`src/rtl/imem_sync.sv`:
```
`default_nettype none
// ============================================================================
// Module   : imem_sync
// Brief    : Synchronous instruction memory with post-reset clear sweep,
//            program-load port and a 1-cycle fetch pipeline with backpressure.
// Revision : 1.0
// ============================================================================
module imem_sync #(
    parameter int DATA_W = 32,
    parameter int DEPTH  = 64,
    parameter int ADDR_W = 32
) (
    input  logic                       clk,
    input  logic                       reset,
    input  logic [ADDR_W-1:0]          pc,
    input  logic                       fetch_req,
    output logic                       fetch_rdy,
    output logic [DATA_W-1:0]          inst,
    output logic                       inst_valid,
    output logic                       inst_fault,
    input  logic                       inst_ready,
    input  logic                       ld_we,
    input  logic [$clog2(DEPTH)-1:0]   ld_addr,
    input  logic [DATA_W-1:0]          ld_data,
    output logic                       busy
);

    localparam int IDX_W = $clog2(DEPTH);

    typedef enum logic [0:0] {
        CLEAR = 1'b0,
        RUN   = 1'b1
    } state_t;

    state_t              state;
    logic [IDX_W-1:0]    clr_cnt;
    logic [DATA_W-1:0]   mem [DEPTH];

    logic [ADDR_W-1:0]   pc_hi;
    logic [IDX_W-1:0]    idx;
    logic                legal;
    logic                accept;

    // Anything at or beyond DEPTH*4 leaves non-zero bits above the index field.
    assign pc_hi     = pc >> (IDX_W + 2);
    assign idx       = pc[IDX_W+1:2];
    assign legal     = (pc[1:0] == 2'b00) && (pc_hi == '0);
    assign busy      = (state == CLEAR);
    assign fetch_rdy = (state == RUN) && (!inst_valid || inst_ready);
    assign accept    = fetch_req && fetch_rdy;

    // Storage carries no reset; the CLEAR sweep is what zeroes it.
    always_ff @(posedge clk) begin
        if (state == CLEAR) begin
            mem[clr_cnt] <= '0;
        end else if (ld_we) begin
            mem[ld_addr] <= ld_data;
        end
    end

    always_ff @(posedge clk or posedge reset) begin
        if (reset) begin
            state      <= CLEAR;
            clr_cnt    <= '0;
            inst       <= '0;
            inst_valid <= 1'b0;
            inst_fault <= 1'b0;
        end else begin
            case (state)
                CLEAR: begin
                    clr_cnt <= clr_cnt + 1'b1;
                    if (clr_cnt == IDX_W'(DEPTH - 1)) begin
                        state <= RUN;
                    end
                end
                RUN: begin
                    // The read sees the pre-edge word, so a same-cycle load
                    // to the same index returns the old contents.
                    if (accept) begin
                        inst       <= legal ? mem[idx] : '0;
                        inst_fault <= !legal;
                        inst_valid <= 1'b1;
                    end else if (inst_ready) begin
                        inst_valid <= 1'b0;
                    end
                end
                default: state <= CLEAR;
            endcase
        end
    end

endmodule
`default_nettype wire

```
`config.mk`:
```
export PLATFORM = asap7
export DESIGN_NAME = imem_sync
export DESIGN_NICKNAME = d
export VERILOG_FILES = /design/src/rtl/imem_sync.sv
export SDC_FILE = /design/constraint.sdc
export NUM_CORES = 2
export LEC_CHECK = 0
export BUFFER_PORTS_ARGS = -buffer_cell BUFx4_ASAP7_75t_R
export CAP_MARGIN = 30
export CORE_UTILIZATION = 30
export CORNER = BC
export CTS_CLUSTER_SIZE = 16
export DETAILED_ROUTE_END_ITERATION = 10
export GPL_ROUTABILITY_DRIVEN = 0
export PLACE_DENSITY = 0.58
export SLEW_MARGIN = 25
export SYNTH_ARGS = -nofsm -noshare
export SYNTH_HDL_FRONTEND = slang
export SYNTH_SLANG_ARGS = --single-unit
```
`constraint.sdc`:
```
# times in ps, capacitances in fF
create_clock -name clk -period 535 [get_ports clk]
set_input_delay 80.25 -clock clk [delete_from_list [all_inputs] [get_ports clk]]
set_output_delay 80.25 -clock clk [all_outputs]
set_load 1 [all_outputs]
```
==> impl_metrics.env <==
export IMPL_fmax_mhz=2450
export IMPL_cts_tree="done"
export IMPL_crit_slowest_cell="DFFASRHQNx1"
export IMPL_grt_max_degree=109
export IMPL_chipHeight_um=70.2
export IMPL_dp_cells=11100
export IMPL_yosys_warnings=1
export IMPL_fin_setup_tns_ps=0
export IMPL_antenna_cells=0
export IMPL_cts_root_buf="BUFx16f"
export IMPL_async_reset_ff_frac=0.0196
export IMPL_syn_avg_cell_area_sq_um=0.128
export IMPL_seq_area_sq_um=613
export IMPL_p_sw_frac=0.209
export IMPL_timing_rr_start="state"
export IMPL_fill_cells=20800
export IMPL_drc=0
export IMPL_start_util=0.301
export IMPL_grt_pass1_vias=79600
export IMPL_drive_gt1_frac=0.171
export IMPL_clock_path_buffers=4
export IMPL_io_pins=111
export IMPL_first_pass_iters=5
export IMPL_arrival_ps=491
export IMPL_tightest_slew_ps=268
export IMPL_min_path_type="primary input to asynchronous set/reset pin"
export IMPL_clk_pin_slew_ps=14
export IMPL_drtIter0Drc=2000
export IMPL_dieArea_sq_um=4920
export IMPL_syn_area_sq_um=1390
export IMPL_clkPwrFrac=0.482
export IMPL_clock_sinks=2089
export IMPL_crit_path_end="mem[43][30]"
export IMPL_crit_start="state"
export IMPL_r2r_setup_slack_ps=126
export IMPL_end_kind="register"
export IMPL_drv_cap=0
export IMPL_finalNetCount=10600
export IMPL_via_count=95500
export IMPL_hpwl_um=24300
export IMPL_wl_per_cell_um=3.43
export IMPL_multi_input_area_sq_um=654
export IMPL_rsz0062_at_grt="false"
export IMPL_cts_resized=0
export IMPL_grt_pass1_wl_um=53700
export IMPL_rr_endpoint="mem[43][30]"
export IMPL_syn_inst=10900
export IMPL_synthTopCellsByArea="DFFHQNx1 43%, AO21x1 14%, NOR2x1 13%, NAND2x1 7.0%, OA211x2 5.8%"
export IMPL_antenna_left=0
export IMPL_portBuffers=110
export IMPL_vias_per_cell=8.47
export IMPL_hold_viol_final=0
export IMPL_period_share=0.764
export IMPL_cp_data_required_time_ps=618
export IMPL_hold_ws_ps=28.6
export IMPL_synthTopCellsByCount="2205 x AO21x1, 2070 x NOR2x1, 2048 x DFFHQNx1"
export IMPL_synth_top_area_share=0.429
export IMPL_wirelength_um=38700
export IMPL_seq_power_share=0.467
export IMPL_cts_made_buffers=152
export IMPL_htree_levels=4
export IMPL_cp_max_fo=32
export IMPL_path_class="register to register"
export IMPL_switchingPower_mw=2.61
export IMPL_outcome="finished clean"
export IMPL_ys_seq_area_frac=0.440
export IMPL_syn_to_final_growth_pct=3.37
export IMPL_finalSetupViolCount=0
export IMPL_vdd_drop_max_uv=3730
export IMPL_p_leak_nw=993
export IMPL_synth_flop_cell="DFFHQNx1"
export IMPL_path_cells="INVx2, BUFx3, NOR2x1, AO32x1, AND2x2, AND2x2, BUFx3, NOR2x1, AO21x1"
export IMPL_synth_area_leader_cell="DFFHQNx1"
export IMPL_die_w_um=70.2
export IMPL_layout_cells_non_filler=11300
export IMPL_ff2ff_path_depth=9
export IMPL_skew_ps=11.6
export IMPL_synthDistinctLibCells=41
export IMPL_overflow=0
export IMPL_relSlewSlack=0.161
export IMPL_cp_slowest_stage_delay_ps=70
export IMPL_start_kind="register"
export IMPL_min_period_ps=409
export IMPL_ys_ff_latch=2089
export IMPL_rows=252
export IMPL_coreArea_sq_um=4630
export IMPL_power_internal_mw=9.89
export IMPL_synth_most_common_cell="AO21x1"
export IMPL_clock_latency_ps=101
export IMPL_power_frac_comb=0.051
export IMPL_slew_violations=0
export IMPL_grtUsageTotal=0.0899
export IMPL_power_per_cell_area_nw_per_um2=8680
-- cells in the final DEF (no fill, tap or decap), drive strengths merged, types with 3 or more instances in the layout --
master        n
AND2        194
AND3         48
AND4         19
AO21       2205
AO22         38
AO221        28
AO222        14
AO32         19
AO33         99
AOI21        22
AOI22        14
AOI221        6
BUF         645
DFFASRHQN    41
DFFHQN     2048
INV         744
NAND2      1108
NOR2       2071
OA21         65
OA211       694
OA22          8
OAI21        47
OR2          49
OR3          63
OR4         140
OR5          37
TIEHI        41
XOR2          3
-- power groups by stage --
stage	Combinational, mW	Clock [mW]	Sequential [mW]
floorplan	0.484	0	6.03
global placement	0.625	0	6.03
detailed placement	0.623	0	6.03
CTS	0.625	6.04	5.85
global route	0.654	6.22	5.84
finish	0.637	6.02	5.84
-- worst min path at each step --
stage                     slack (ps)        from          to  depth (start not counted)
after floorplan                   37    inst[14]    inst[14]                          1
final                             29       reset       state                          4
after CTS                          3  inst_ready  inst_valid                          5
after detailed placement          49   mem[6][2]   mem[6][2]                          2
after global placement            48   mem[6][2]   mem[6][2]                          2
after global routing              18  inst_ready  inst_valid                          5
-- sequential cells by signal, summed over array words and instances, names as in the netlist --
name        cells
mem          2048
inst           32
clr_cnt         6
inst_fault      1
inst_valid      1
state           1
-- repair_timing --
action,CTS,global route
endpoints found under the hold margin,10,0
hold buffers,7,0
setup buffers,0,0
setup endpoints to repair,0,0
-- cell families (layout without fill, tap and decap cells) --
group / after synthesis / in the layout / share of synthesized area
and+or+nand+nor: 3731 / 3731 / 0.237
xor gates and xnor gates: 5 / 5 / 0.000575
DFF: 2089 / 2089 / 0.440
other: 1 / 41 / 0.0000314
AOI/OAI and AO/OA: 3265 / 3265 / 0.231
buffers and inverters: 1789 / 1390 / 0.0912
-- per-layer routing --
| metal | global-route usage | routed length (um) |
|---|---|---|
| M7 | 0 | 0 |
| M6 | 0 | 4 |
| M5 | 0.0102 | 574 |
| M4 | 0.0228 | 3730 |
| M3 | 0.178 | 18000 |
| M2 | 0.226 | 16300 |
-- through the flow --
stage                     worst slack [ps]  area, sq um  power (mW)   util
after floorplan                        257         1400        6.51      -
after global placement                90.0         1370        6.65  0.296
after detailed placement              83.6         1370        6.65  0.296
after CTS                              145         1440        12.5  0.311
after global routing                   123         1440        12.7  0.311
final                                  126         1440        12.5  0.311
-- worst max-delay path: cells and delay by family, from the launching register on --
| family | cells | cell delay [ps] |
|---|---|---|
| DFF | 1 | 70 |
| buffers and inverters | 3 | 114 |
| and+or+nand+nor | 4 | 128 |
| AOI/OAI and AO/OA | 2 | 45 |
-- layout make-up --
type | instances | share of cell area
inverters | 737 | 0.0226
flip-flops and latches | 2089 | 0.425
tie cells | 41 | 0.00125
multi-input cells | 7001 | 0.454
well taps | 758 | 0.0153
clock inverters | 8 | 0.000952
repair buffers | 465 | 0.0339
clock buffers | 180 | 0.0467
(Power assumes the default switching activity.)
